File: src/rtl/ps_mm_ring_ctrl.sv
// Packet-granular ring-buffer controller in front of a PacketStream-to-Avalon-MM writer.
// Optional statistics counters are enabled with `define PS_MM_RING_CTRL_STAT_EN.
module ps_mm_ring_ctrl #(
  parameter int DWIDTH        = 8,
  parameter int AWIDTH        = 8,
  parameter int SYMBOLS       = 4,
  parameter int MAX_PKT_WORDS = 16,
  localparam int MW           = (SYMBOLS > 1) ? $clog2(SYMBOLS) : 1
) (
  input  logic              clk,
  input  logic              reset_n,
  input  logic [DWIDTH-1:0] i_dat,
  input  logic [MW-1:0]     i_mty,
  input  logic              i_val,
  input  logic              i_eop,
  output logic              i_rdy,
  output logic [DWIDTH-1:0] o_dat,
  output logic [MW-1:0]     o_mty,
  output logic              o_val,
  output logic              o_eop,
  input  logic              o_rdy,
  output logic [AWIDTH-1:0] o_address,
  output logic [AWIDTH-1:0] d_addr,
  output logic [AWIDTH:0]   d_len,
  output logic [MW-1:0]     d_mty,
  output logic              d_trunc,
  output logic              d_val,
  input  logic              d_rdy,
  input  logic [AWIDTH:0]   rel_words,
  input  logic              rel_val,
`ifdef PS_MM_RING_CTRL_STAT_EN
  input  logic              stat_clr,
  output logic [31:0]       stat_pkts,
  output logic [31:0]       stat_trunc,
`endif
  output logic [AWIDTH:0]   used
);

  localparam logic [AWIDTH:0] RING_W = (AWIDTH+1)'(2**AWIDTH);
  localparam logic [AWIDTH:0] MAX_W  = (AWIDTH+1)'(MAX_PKT_WORDS);

  typedef enum logic [1:0] {IDLE, PASS, DROP} state_t;

  state_t              r_state, w_state_nxt;
  logic [AWIDTH-1:0]   r_wr_ptr;
  logic [AWIDTH:0]     r_used, r_cnt;
  logic [AWIDTH-1:0]   r_d_addr;
  logic [AWIDTH:0]     r_d_len;
  logic [MW-1:0]       r_d_mty;
  logic                r_d_trunc, r_d_val;

  logic [AWIDTH:0]     w_free, w_cnt_inc;
  logic                w_admit, w_beat, w_at_max, w_eop_beat, w_trunc_beat, w_desc_load;
  logic [AWIDTH+1:0]   w_used_sum, w_rel, w_used_diff;
  logic [AWIDTH:0]     w_used_nxt;

  assign w_free       = RING_W - r_used;
  assign w_admit      = (w_free >= MAX_W) && !r_d_val;
  assign w_beat       = (r_state == PASS) && i_val && o_rdy;
  assign w_cnt_inc    = r_cnt + 1'b1;
  assign w_at_max     = (w_cnt_inc == MAX_W);
  assign w_eop_beat   = w_beat && i_eop;
  assign w_trunc_beat = w_beat && !i_eop && w_at_max;
  assign w_desc_load  = w_eop_beat || w_trunc_beat;

  // A release larger than the current occupancy clamps to empty instead of wrapping.
  assign w_used_sum  = {1'b0, r_used} + (AWIDTH+2)'(w_beat);
  assign w_rel       = rel_val ? {1'b0, rel_words} : '0;
  assign w_used_diff = w_used_sum - w_rel;
  assign w_used_nxt  = (w_rel > w_used_sum) ? '0 : w_used_diff[AWIDTH:0];

  // NOTE: sequential state uses non-blocking assignments so every register samples pre-edge values.
  always_ff @(posedge clk or negedge reset_n) begin
    if (!reset_n) r_state <= IDLE;
    else          r_state <= w_state_nxt;
  end

  always_comb begin
    w_state_nxt = r_state;
    unique case (r_state)
      IDLE: if (i_val && w_admit) w_state_nxt = PASS;
      PASS: if (w_eop_beat) w_state_nxt = IDLE;
            else if (w_trunc_beat) w_state_nxt = DROP;
      DROP: if (i_val && i_eop) w_state_nxt = IDLE;
      default: w_state_nxt = IDLE;
    endcase
  end

  // NOTE: every output gets a default before the case so no latch is inferred.
  always_comb begin
    i_rdy = 1'b0;
    o_val = 1'b0;
    o_dat = i_dat;
    o_mty = i_mty;
    o_eop = i_eop;
    unique case (r_state)
      PASS: begin
        o_val = i_val;
        i_rdy = o_rdy;
        if (w_at_max && !i_eop) begin
          o_eop = 1'b1;
          o_mty = '0;
        end
      end
      DROP:    i_rdy = 1'b1;
      default: ;
    endcase
  end

  always_ff @(posedge clk or negedge reset_n) begin
    if (!reset_n) begin
      r_wr_ptr  <= '0;
      r_used    <= '0;
      r_cnt     <= '0;
      r_d_addr  <= '0;
      r_d_len   <= '0;
      r_d_mty   <= '0;
      r_d_trunc <= 1'b0;
      r_d_val   <= 1'b0;
    end else begin
      r_used <= w_used_nxt;
      if (w_desc_load)  r_cnt <= '0;
      else if (w_beat)  r_cnt <= w_cnt_inc;
      // Admission is blocked while a descriptor is pending, so load and clear never coincide.
      if (w_desc_load) begin
        r_wr_ptr  <= r_wr_ptr + w_cnt_inc[AWIDTH-1:0];
        r_d_addr  <= r_wr_ptr;
        r_d_len   <= w_cnt_inc;
        r_d_mty   <= w_eop_beat ? i_mty : '0;
        r_d_trunc <= w_trunc_beat;
        r_d_val   <= 1'b1;
      end else if (r_d_val && d_rdy) begin
        r_d_val   <= 1'b0;
      end
    end
  end

`ifdef PS_MM_RING_CTRL_STAT_EN
  logic [31:0] r_stat_pkts, r_stat_trunc;

  always_ff @(posedge clk or negedge reset_n) begin
    if (!reset_n) begin
      r_stat_pkts  <= '0;
      r_stat_trunc <= '0;
    end else if (stat_clr) begin
      r_stat_pkts  <= '0;
      r_stat_trunc <= '0;
    end else begin
      if (w_desc_load)  r_stat_pkts  <= r_stat_pkts + 32'd1;
      if (w_trunc_beat) r_stat_trunc <= r_stat_trunc + 32'd1;
    end
  end

  assign stat_pkts  = r_stat_pkts;
  assign stat_trunc = r_stat_trunc;
`endif

  assign o_address = r_wr_ptr;
  assign used      = r_used;
  assign d_addr    = r_d_addr;
  assign d_len     = r_d_len;
  assign d_mty     = r_d_mty;
  assign d_trunc   = r_d_trunc;
  assign d_val     = r_d_val;

endmodule
File: config.mk
export PLATFORM = ihp-sg13g2
export DESIGN_NAME = ps_mm_ring_ctrl
export DESIGN_NICKNAME = d
export VERILOG_FILES = /design/src/rtl/ps_mm_ring_ctrl.sv
export SDC_FILE = /design/constraint.sdc
export NUM_CORES = 1
export LEC_CHECK = 0
export BUFFER_PORTS_ARGS = -buffer_cell sg13g2_buf_4
export CAP_MARGIN = 20
export CORE_MARGIN = 20
export CORE_UTILIZATION = 40
export DETAILED_ROUTE_END_ITERATION = 10
export HOLD_SLACK_MARGIN = 0.03
export PLACE_DENSITY_LB_ADDON = 0.12
export SLEW_MARGIN = 20
export SYNTH_ARGS = -nofsm -noshare
export SYNTH_HDL_FRONTEND = slang
export SYNTH_SLANG_ARGS = --single-unit
File: constraint.sdc
create_clock -name clk -period 5.8 [get_ports clk]
set_clock_uncertainty 0.15 [all_clocks]
set_input_delay 0.58 -clock clk [delete_from_list [all_inputs] [get_ports clk]]
set_output_delay 0.58 -clock clk [all_outputs]
set_load 0.05 [all_outputs]
Yosys cells after proc, flatten, opt, wreduce, memory -nomap -nowiden
Index checks and enable logic that the tools add are counted.
W data, S select, Z words.
{"block": "word_totals", "register_bits": 49, "output_inout_bits": 51, "in_bits": 26, "wordCells": 57}
{"block": "op_classes", "add_sub_neg": 5, "n_lt_le_gt_ge": 2, "reduce_logical": 17, "n_eq_ne": 6, "muxes": 18}
{"operator": "$mux W9", "count": 4}
{"operator": "$mux W2", "count": 7}
{"operator": "$add A9 B1 Y10", "count": 1}
{"operator": "$gt A9 B10 Y1", "count": 1}
{"operator": "$logic_and A1 B1 Y1", "count": 10}
{"operator": "$add A9 B1 Y9 const B", "count": 1}
{"operator": "$eq A9 B5 Y1 const B", "count": 1}
{"operator": "$ge A9 B5 Y1 const B", "count": 1}
{"operator": "$sub A9 B9 Y9", "count": 1}
{"operator": "$sub A9 B9 Y9 const A", "count": 1}
{"operator": "$add A8 B8 Y8", "count": 1}
{"operator": "$pmux W2 S3", "count": 1}
{"operator": "$mux W1", "count": 5}
{"operator": "$ne A2 B2 Y1 const B", "count": 2}
{"operator": "$reduce_bool A2 Y1", "count": 2}
{"operator": "$ne A3 B3 Y1 const B", "count": 1}
{"operator": "$reduce_and A3 Y1", "count": 1}
{"operator": "$eq A2 B1 Y1 const B", "count": 1}
{"operator": "$eq A2 B2 Y1 const B", "count": 1}
{"operator": "$logic_not A1 Y1", "count": 2}
{"operator": "$logic_not A2 Y1", "count": 1}
{"operator": "$pmux W1 S2", "count": 1}
{"operator": "$logic_or A1 B1 Y1", "count": 1}

Longest topological paths before layout
Gate-level depths: netlist of run 1.
{"block": "logic_depth", "word_depth": 8, "ltp_mapped": 13, "mapped_depth_nobuf": 10}

Least setup slack after synthesis of run 1
Ideal clock, no wire load.
{"block": "synth_path", "kind": "input-to-reg", "start": "in rel_words[1]", "end": "reg r_used[6] (netlist: used[6])", "required_time_ps": 5525, "path_buffers": 2, "t_arrival_ps": 1997, "setup_ps": 125, "stages": 12, "slack_ps": 3528, "cell_sequence": "buf_1 -> nor2b_1 -> a221oi_1 -> nor2b_1 -> a22oi_1 -> or3_1 -> buf_1 -> a21o_1 -> a21o_1 -> a221oi_1 -> xnor2_1 -> nor2b_1"}
{"block": "synth_between", "elab_chain_len": 3, "word_cells_on_any_way": 4, "classes_between": "add/sub (1); order compare (1); mux (2)"}
{"item": "start, declared", "line_no": "29", "text": "input logic [AWIDTH:0] rel_words,"}
{"item": "$mux W9 (*)", "line_no": "68", "text": "assign w_rel = rel_val ? {1'b0, rel_words} : '0;"}
{"item": "$sub A9 B9 Y9 or $gt A9 B10 Y1 (tied branches)", "line_no": "69, 70"}
{"item": "$mux W9 (*)", "line_no": "70", "text": "assign w_used_nxt = (w_rel > w_used_sum) ? '0 : w_used_diff[AWIDTH:0];"}
{"item": "via w_used_nxt[6]", "line_no": "55", "text": "logic [AWIDTH:0] w_used_nxt;"}
{"item": "end signal, assigned", "line_no": "121", "text": "r_used <= w_used_nxt;"}
{"item": "end, declared", "line_no": "46", "text": "logic [AWIDTH:0] r_used, r_cnt;"}
The timed path passes the listed nets; every way through them passes the cells marked *.
A chain may end at the register's enable or synchronous reset.

Final worst setup path of run 1
{"block": "layout_path", "start": "in i_val", "end": "reg r_used[1] (netlist: used[1])"}
{"block": "layout_between", "elab_chain_len": 5, "word_cells_on_any_way": 6, "classes_between": "add/sub (2); order compare (1); mux (1); reduce/logical (2)"}
{"item": "start, declared", "line_no": "14", "text": "input logic i_val,"}
{"item": "$logic_and A1 B1 Y1 (*) (2 in a row)", "line_no": "59", "text": "assign w_beat = (r_state == PASS) && i_val && o_rdy;"}
{"item": "$add A9 B1 Y10 (*)", "line_no": "67", "text": "assign w_used_sum = {1'b0, r_used} + (AWIDTH+2)'(w_beat);"}
{"item": "$sub A9 B9 Y9 or $gt A9 B10 Y1 (tied branches)", "line_no": "69, 70"}
{"item": "$mux W9 (*)", "line_no": "70"}
{"item": "via w_used_nxt[1]", "line_no": "55"}
Marks and branches as above.

==> results of run 1 <==
-- cells by family (layout without fill, tap and decap cells) --
kind of cell / count (synthesis) / after routing
buf+inv: 73 / 137
simple gates: 188 / 188
mux: 8 / 8
flops: 49 / 49
compound gates: 113 / 113
xor+xnor: 38 / 38
-- through the flow --
| step | std cells | utilization [%] |
|---|---|---|
| 3_3_place_gp | 517 | 46.9 |
| 4_1_cts | 533 | 48.0 |
| 2_1_floorplan | 469 | - |
| 6_report | 533 | 48.0 |
| 3_5_place_dp | 517 | 46.9 |
| 5_1_grt | 533 | 48.0 |
-- final timing paths --
kind                       slack, ns                       end  cells after the start                   start
min in group asynchronous       0.38  o_address[6]$_DFFE_PN0P_                      1                 reset_n
max in group asynchronous       4.14  o_address[0]$_DFFE_PN0P_                      5                 reset_n
setup / recovery                3.28         used[1]$_DFF_PN0_                     12                   i_val
setup reg to reg                3.44         used[1]$_DFF_PN0_                     11  r_state[0]$_DFFE_PN0P_
hold / removal                  0.14    r_state[0]$_DFFE_PN0P_                      1  r_state[1]$_DFFE_PN0P_
hold reg to reg                 0.14    r_state[0]$_DFFE_PN0P_                      1  r_state[1]$_DFFE_PN0P_
-- report_power, final --
group | switching, uW | internal, uW
Clock | 75.7 | 60.8
Combinational | 422 | 277
Sequential | 77.3 | 615
Total | 575 | 952
-- metal layers --
| metal | part of all wire [%] | global-route usage [%] |
|---|---|---|
| Metal5 | 0 | 0 |
| Metal3 | 43 | 9.27 |
| Metal2 | 56 | 16.3 |
| Metal4 | 1.5 | 0.0647 |
-- state kept, by name, indices dropped and copies added (netlist names) --
| signal | flops |
|---|---|
| d_len | 9 |
| r_cnt | 9 |
| r_state | 2 |
| o_address | 8 |
| d_trunc | 1 |
| used | 9 |
| d_addr | 8 |
| d_mty | 2 |
| d_val | 1 |
-- cells in the final DEF (no fill, tap or decap), types with 4 or more instances in the layout --
cell type / netlist / layout
dfrbpq_1: 49 / 49
buf_4: 1 / 69
nand4_1: 10 / 10
nor2_1: 47 / 47
a22oi_1: 9 / 9
xor2_1: 8 / 8
a21oi_1: 21 / 21
xnor2_1: 30 / 30
or4_1: 4 / 4
nor3_1: 13 / 13
or2_1: 4 / 4
or3_1: 5 / 5
o21ai_1: 56 / 56
and2_1: 12 / 12
nor2b_1: 10 / 10
nand2_1: 49 / 49
nand2b_1: 9 / 9
buf_1: 39 / 33
a221oi_1: 12 / 12
nand3_1: 11 / 11
a21o_1: 13 / 13
nor4_1: 6 / 6
inv_1: 28 / 35
mux2_1: 8 / 8
-- final cells by class --
| type | instances | area (um2) | share of cell area [%] |
|---|---|---|---|
| clock buffers | 9 | 131 | 1.78 |
| repair buffers | 93 | 1110 | 15.2 |
| multi-input cells | 347 | 3500 | 47.7 |
| clock inverters | 7 | 38.1 | 0.520 |
| flip-flops and latches | 49 | 2400 | 32.8 |
| inverters | 28 | 152 | 2.08 |
==> summary.txt, run 1 <==
STA
  • Fin crit period: roughly 2.5 ns
  • Final hold vios: 0
  • Final setup vio count: 0
  • Final period util: between 40 and 50%
  • Worst Tran Pin Value: about 0.38 ns
  • Slew headroom: 84.7%
  • FMAX: 397 MHz
  • Setup_tns: 0 ns
  • Setup WS post-layout: ~3.3 ns
  • Max-fanout violation count: 0
  • RSZ-0062 raised after global routing: false
  • Hold_ws: 0.138 ns
  • Slew Limit Fails: 0

Status
  • Outcome: complete, no violations

Critical path
  • Max incr delay on CP: 0.34 ns
  • Crit-path slowest cell: nor4_1
  • Critical path endpoint category: flip-flop
  • CP arrival: roughly 2.5 ns
  • Delay-heaviest family, CP: simple AND/OR/NAND/NOR gates
  • Worst Path Required: roughly 5.8 ns
  • Crit path kind: in2reg
  • Crit-path cells: buf_4 -> nand3b_1 -> buf_1 -> nor4_1 -> and2_1 -> xnor2_1 -> a221oi_1 -> inv_1 -> a21oi_1 -> o21ai_1 -> a21oi_2 -> nor2_1
  • WP buf/inv: 3
  • Kind of start point of the critical path: input pin
  • Worst-path maximum fanout: 8

Route
  • Drt first-iter violations: ~190
  • WL Metal2: 7010 um
  • # DRC: 0
  • Drt first pass iters: 4
  • WL/cell: roughly 24 um
  • Wire length on Metal3: approximately 5300 um
  • Routed vias: around 3.3k
  • Metal4 wire len: roughly 190 um
  • DR vias/cell: between 6 and 7
  • Post-route ant nets: 0
  • Final WL: 12500 um

Power and ir drop
  • Peak VDD IR: between 3000 and 4000 uV
  • LEAKAGE: approximately 0.53 uW
  • Power Total: 1530 uW
  • Pwr per Cell Area: approximately 210 nW/um2

Placed design
  • DP HPWL: between 10000 and 15000 um
  • Port bufs: 60
  • Dpl ws: 3.06 ns
  • Gpl congestion: around 0.51
  • DP Area: between 7000 and 8000 um2

Global route
  • Initial antenna violation count: 0
  • Largest net degree at the start of global routing: 9
  • Total Routing Usage GR: a little over 6%
  • Vias in the first global route: ~3.3k
  • Remaining Overflow, GRT: 0
  • First-pass GRT wire length: approximately 21000 um

Clock tree
  • Clock-pin slew on the worst setup and hold paths: around 0.050 ns
  • Hold-fix buffers, CTS: 0
  • Sinks on Clock Net: between 40 and 50
  • Resized cells post-CTS: 0
  • Clock buffer depth: 2
  • CTS tree: done
  • TritonCTS Buffers: 9
  • H-tree levels: 3
  • # Post-CTS Setup Buffers: 0
  • Clock Latency Late Sink: 0.24 ns
  • Root buffer cell: buf_4

Synthesis
  • Yosys reg bits: 49
  • Post-synth top area share: approximately 37%
  • Simple-gate portion of the synthesized area: 25.5%
  • Multiplexer share of the synthesized area: roughly 2.3%
  • Mapped Cells: around 470
  • Post-synthesis xor/xnor area fraction: between 8 and 9%
  • Syn_nets: 495
  • Cell variety after synth: 31
  • Cell area after synthesis: 6410 um2
  • Count leader, synth: o21ai_1
  • Synth area leaders: dfrbpq_1, o21ai_1, xnor2_1
  • Mean Syn Cell Area: about 14 um2
  • Sequential share of the synthesized area: around 37%
  • Area fraction in compound gates after synthesis: ~18%
  • Leading area contributor after synthesis: dfrbpq_1
  • Top cells by count, synth: o21ai_1, dfrbpq_1, nand2_1
  • Commonest register cell after synthesis: dfrbpq_1
  • Largest family of logic cells by synthesized area: simple AND/OR/NAND/NOR gates
  • Ys Warns: 1

Worst hold path
  • Hold Crit Class: reg2reg

Floorplanning
  • Initial Utilization: between 40% and 50%
  • Die width: 167 um
  • Cell Rows: 32
  • Die height: between 150 and 200 um
  • TAP cells: 0
  • Core area: 15300 um2
  • Die area: about 28000 um2
  • Io pins: 77

Layout
  • Fin area: around 7300 um2
  • Layout cell share with drive strength beyond 1: between 10% and 20%
  • Filler instances: between 900 and 1k
  • Nets: between 500 and 600
  • P&R area growth vs syn: 14.4%
  • Ant. Diodes: 0

Flow run
  • Max-cap violations: 0
Power figures use the tool's default switching activity.
==> inputs of run 2 (changes only) <==
==> constraint.sdc (replaced) <==
create_clock -name clk -period 2.05 [get_ports clk]
set_clock_uncertainty 0.15 [all_clocks]
set_input_delay 0.205 -clock clk [delete_from_list [all_inputs] [get_ports clk]]
set_output_delay 0.205 -clock clk [all_outputs]
set_load 0.05 [all_outputs]
==> summary.txt, run 2 (synthesis gave the netlist of run 1 again) <==
Status
  • Outcome: complete, no violations

Placed design
  • Port bufs: 60
  • DP HPWL: ~11000 um
  • Dpl ws: -0.0622 ns
  • DP Area: approximately 7500 um2
  • Gpl congestion: roughly 0.51
  • Cells after DPL: between 500 and 600

Route
  • Final WL: ~13000 um
  • Wire length on Metal3: between 5000 and 6000 um
  • Drt first pass iters: 4
  • WL Metal2: ~7400 um
  • DR vias/cell: ~5.9
  • Routed vias: about 3.5k
  • # DRC: 0
  • Drt first-iter violations: ~190
  • Top layer in use: Metal4
  • Post-route ant nets: 0
  • WL/cell: 22.6 um
  • Metal4 wire len: ~280 um

STA
  • RSZ-0062 raised after global routing: true
  • Max-fanout violation count: 0
  • Setup_tns: 0 ns
  • Hold_ws: 0.0641 ns
  • Worst Tran Pin Value: approximately 0.32 ns
  • Final setup vio count: 0
  • Final hold vios: 0
  • Slew Limit Fails: 0
  • Setup WS post-layout: about 0.11 ns
  • FMAX: between 500 and 600 MHz
  • Fin crit period: 1.94 ns
  • Slew headroom: between 80 and 90%
  • Final period util: between 90% and 100%

Critical path
  • Worst Path Required: ~2.0 ns
  • Worst-path maximum fanout: 6
  • Critical path endpoint category: flip-flop
  • CP arrival: around 1.9 ns
  • Kind of start point of the critical path: flip-flop
  • Crit path kind: reg2reg

Layout
  • Nets: 607
  • Commonest cells after routing, fill and taps aside: buf_4, buf_1, o21ai_1
  • Ant. Diodes: 0
  • Fin area: about 8000 um2
  • Layout cell share with drive strength beyond 1: 17.1%
  • Fin cells: between 500 and 600
  • P&R area growth vs syn: 22.5%
  • Most common cell after layout, fill and taps aside: buf_4

Clock tree
  • Clock Latency Late Sink: between 0.2 and 0.25 ns
  • CTS tree: done
  • Clock-pin slew on the worst setup and hold paths: 0.05 ns
  • Clock buffer depth: 2
  • Root buffer cell: buf_4
  • H-tree levels: 3
  • TritonCTS Buffers: 9
  • Sinks on Clock Net: slightly below 50

Global route
  • Remaining Overflow, GRT: 0
  • First-pass GRT wire length: around 22000 um
  • Initial antenna violation count: 0
  • Vias in the first global route: about 3.6k
  • Total Routing Usage GR: between 6 and 7%
  • Largest net degree at the start of global routing: 9

Flow run
  • Max-cap violations: 0

Floorplanning
  • Io pins: 77
  • TAP cells: 0
  • Cell Rows: 32
  • Die width: 167 um
  • Initial Utilization: 42.0%
  • Core area: 15300 um2
  • Die area: 27700 um2
  • Die height: around 170 um

Power and ir drop
  • LEAKAGE: slightly above 0.5 uW
  • Pwr per Cell Area: approximately 570 nW/um2
  • Peak VDD IR: approximately 12000 uV

Worst hold path
  • Hold Crit Class: in2reg
-- run 2: where the power goes --
group	switching [uW]	internal, uW	total [uW]
Clock	217	172	389
Combinational	1260	890	2150
Sequential	205	1740	1950
Total	1690	2810	4490
-- run 2: area by class of cell --
cell class,instances,area [um2]
clock buffer,9,131
clock inverter,7,38.1
fill,926,7420
inverter,28,152
multi-input combinational,347,3530
sequential,49,2410
timing repair buffer,146,1590
-- run 2: what timing repair did --
action                                 CTS  global route
pin swaps                                1            16
hold buffers                             4             0
setup buffers                            2             8
endpoints found under the hold margin    5             0
setup endpoints to repair                1            11
resized for setup                        0            15
-- run 2: worst paths after layout --
check,start,to,slack [ns],cells after the start
worst max-delay path,used[0]$_DFF_PN0_,used[6]$_DFF_PN0_,0.11,11
worst min-delay path,rel_words[8],used[8]$_DFF_PN0_,0.06,4
worst max register to register,used[0]$_DFF_PN0_,used[6]$_DFF_PN0_,0.11,11
worst min register to register,d_addr[2]$_DFFE_PN0P_,d_addr[2]$_DFFE_PN0P_,0.14,2
max in group asynchronous,reset_n,used[0]$_DFF_PN0_,0.84,4
min in group asynchronous,reset_n,o_address[5]$_DFFE_PN0P_,0.41,2
-- run 2: layer usage --
metal   track usage (%)  vias up
Metal4            0.146        0
Metal5                0        -
Metal3             9.90       50
Metal2             16.6     1553
Metal1                -     1868
-- run 2: worst max-delay path, cell delays in order (launching register included) --
cell and delay, ns:
dfrbpq_2 0.22, nand3_1 0.17, or2_1 0.15, a221oi_1 0.18, o21ai_1 0.10, or3_1 0.20, buf_1 0.10, o21ai_1 0.07
a221oi_1 0.11, a221oi_1 0.13, xnor2_1 0.12, nor2b_1 0.10
-- run 2: stage by stage --
step,total power [uW],util (%)
2_1_floorplan,3380,-
5_1_grt,4760,51.4
3_5_place_dp,4070,49.0
6_report,4490,51.4
4_1_cts,4470,50.7
3_3_place_gp,4040,49.0
==> inputs of run 3 (changes only) <==
==> constraint.sdc (replaced) <==
create_clock -name clk -period 2.05 [get_ports clk]
set_clock_uncertainty 0.15 [all_clocks]
set_input_delay 0.205 -clock clk [delete_from_list [all_inputs] [get_ports clk]]
set_output_delay 0.205 -clock clk [all_outputs]
set_load 0.005 [all_outputs]
==> summary.txt, run 3 (synthesis gave the netlist of run 1 again) <==
Power and ir drop
  • Pwr per Cell Area: about 510 nW/um2
  • Peak VDD IR: about 6000 uV
  • LEAKAGE: slightly below 0.5 uW
  • Power Total: around 4000 uW

STA
  • Slew Limit Fails: 0
  • Final setup vio count: 0
  • Worst Tran Pin Value: a little under 0.3 ns
  • Hold_ws: between 0.07 and 0.08 ns
  • FMAX: ~500 MHz
  • RSZ-0062 raised after global routing: true
  • Final hold vios: 0
  • Slew headroom: between 80% and 90%
  • Fin crit period: about 2 ns
  • Max-fanout violation count: 0
  • Final period util: 96.5%

Global route
  • Remaining Overflow, GRT: 0
  • Total Routing Usage GR: about 6.6%
  • Initial antenna violation count: 0
  • Largest net degree at the start of global routing: 9
  • Vias in the first global route: 3474
  • First-pass GRT wire length: 21900 um

Critical path
  • Worst r2r src: used[0]$_DFF_PN0_
  • Critical path endpoint category: flip-flop
  • Worst setup endpoint: used[6]$_DFF_PN0_
  • Crit-path slowest cell: dfrbpq_2
  • Crit path kind: reg2reg
  • R2R cell count: 10
  • CP Launch Point: used[0]$_DFF_PN0_
  • Kind of start point of the critical path: flip-flop
  • Worst r2r dst: used[6]$_DFF_PN0_
  • Max incr delay on CP: ~0.22 ns
  • Crit-path cells: nand4_1 -> buf_2 -> nor3_2 -> mux2_1 -> a22oi_1 -> a221oi_1 -> a21o_1 -> a221oi_1 -> xnor2_1 -> nor2b_1
  • Worst-path maximum fanout: 5
  • CP arrival: around 1.9 ns
  • R2r setup slk: between 0.07 and 0.08 ns
  • Worst path most repeated cell: a221oi_1
  • Worst Path Required: about 2 ns

Flow run
  • Max-cap violations: 0

Placed design
  • DP HPWL: 10900 um
  • Gpl congestion: ~0.51
  • Port bufs: 60

Layout
  • Most common cell after layout, fill and taps aside: buf_4
  • Multi-input gate area: roughly 3500 um2
  • Ant. Diodes: 0
  • Filler instances: approximately 950
  • Nets: between 600 and 700
  • Commonest cells after routing, fill and taps aside: buf_4, buf_1, o21ai_1
  • Layout cell share with drive strength beyond 1: 17.1%
  • P&R area growth vs syn: 23.2%
  • Reg area: 2410 um2

Floorplanning
  • Io pins: 77
  • Initial Utilization: around two fifths
  • TAP cells: 0
  • Die width: around 170 um
  • Die area: 27700 um2
  • Die height: approximately 170 um
  • Core area: about 15000 um2
  • Cell Rows: 32

Route
  • DR vias/cell: slightly above 6
  • Post-route ant nets: 0
  • WL/cell: roughly 23 um
  • Routed vias: between 3k and 4k
  • # DRC: 0
  • Drt first pass iters: 4
  • Drt first-iter violations: about 260
  • Final WL: ~14000 um

Clock tree
  • Sinks on Clock Net: 49
  • CTS tree: done
  • TritonCTS Buffers: 9
  • Clock Latency Late Sink: 0.23 ns
  • Root buffer cell: buf_4
  • Clock buffer depth: 2
  • Clock-pin slew on the worst setup and hold paths: 0.05 ns
  • H-tree levels: 3

Worst hold path
  • Cells on Worst Hold Path: 4
  • Hold Crit Class: in2reg

Status
  • Outcome: complete, no violations
==> run 3: timing repair <==
| item | CTS | global route |
|---|---|---|
| cloned | 0 | 0 |
| hold buffers | 4 | 0 |
| resized for setup | 0 | 19 |
| pin swaps | 1 | 25 |
| hold endpoints to repair | 4 | 0 |
| setup endpoints to repair | 1 | 32 |
| setup buffers | 1 | 14 |
==> run 3: worst min path at each step <==
stage	start	slack, ns	to
after floorplan	r_state[1]$_DFFE_PN0P_	0.1	r_state[0]$_DFFE_PN0P_
after detailed placement	d_len[6]$_DFFE_PN0P_	0.13	d_len[6]$_DFFE_PN0P_
after global placement	d_len[4]$_DFFE_PN0P_	0.13	d_len[4]$_DFFE_PN0P_
after global routing	i_eop	0.08	r_cnt[5]$_DFFE_PN0P_
after CTS	rel_words[8]	0.06	used[8]$_DFF_PN0_
final	rel_words[8]	0.07	used[8]$_DFF_PN0_
==> run 3: area by class of cell <==
type                            count  share of cell area, %
Clock buffer                        9                   1.66
Sequential cell                    49                   30.6
Clock inverter                      7                  0.483
Multi-Input combinational cell    347                   44.7
Timing Repair Buffer              151                   20.7
Inverter                           28                   1.93
==> run 3: stage by stage <==
stage | utilization [%] | cells | cell area, um2 | worst slack [ns] | TNS (ns)
finish | 51.7 | 591 | 7890 | 0.0722 | 0
global route | 51.7 | 591 | 7890 | -0.0522 | -0.197
CTS | 50.5 | 577 | 7720 | 0.00896 | 0
detailed placement | 48.9 | 556 | 7470 | -0.0596 | -0.382
global placement | 48.9 | 555 | 7460 | 0.0245 | 0
floorplan | - | 469 | 6410 | 0.166 | 0
==> run 3: metal layers <==
layer	global-route usage [%]	up-vias	wire length, um
Metal1	-	1870	-
Metal2	17.1	1606	7460
Metal3	10.1	87	5750
Metal4	0.0647	2	415
Metal5	0	-	7
==> run 3: power by group <==
group,internal [uW],switching [uW]
registers,1750,206
logic,890,810
clock network,172,215
==> run 3: critical path: cells and delay by family, from the launching register on <==
| kind | cells | cell delay, ns |
|---|---|---|
| AO/OA/AOI/OAI | 4 | 0.56 |
| multiplexers | 1 | 0.21 |
| flip-flops | 1 | 0.22 |
| AND/OR/NAND/NOR | 3 | 0.46 |
| buffers and inverters | 1 | 0.13 |
| XOR/XNOR | 1 | 0.12 |
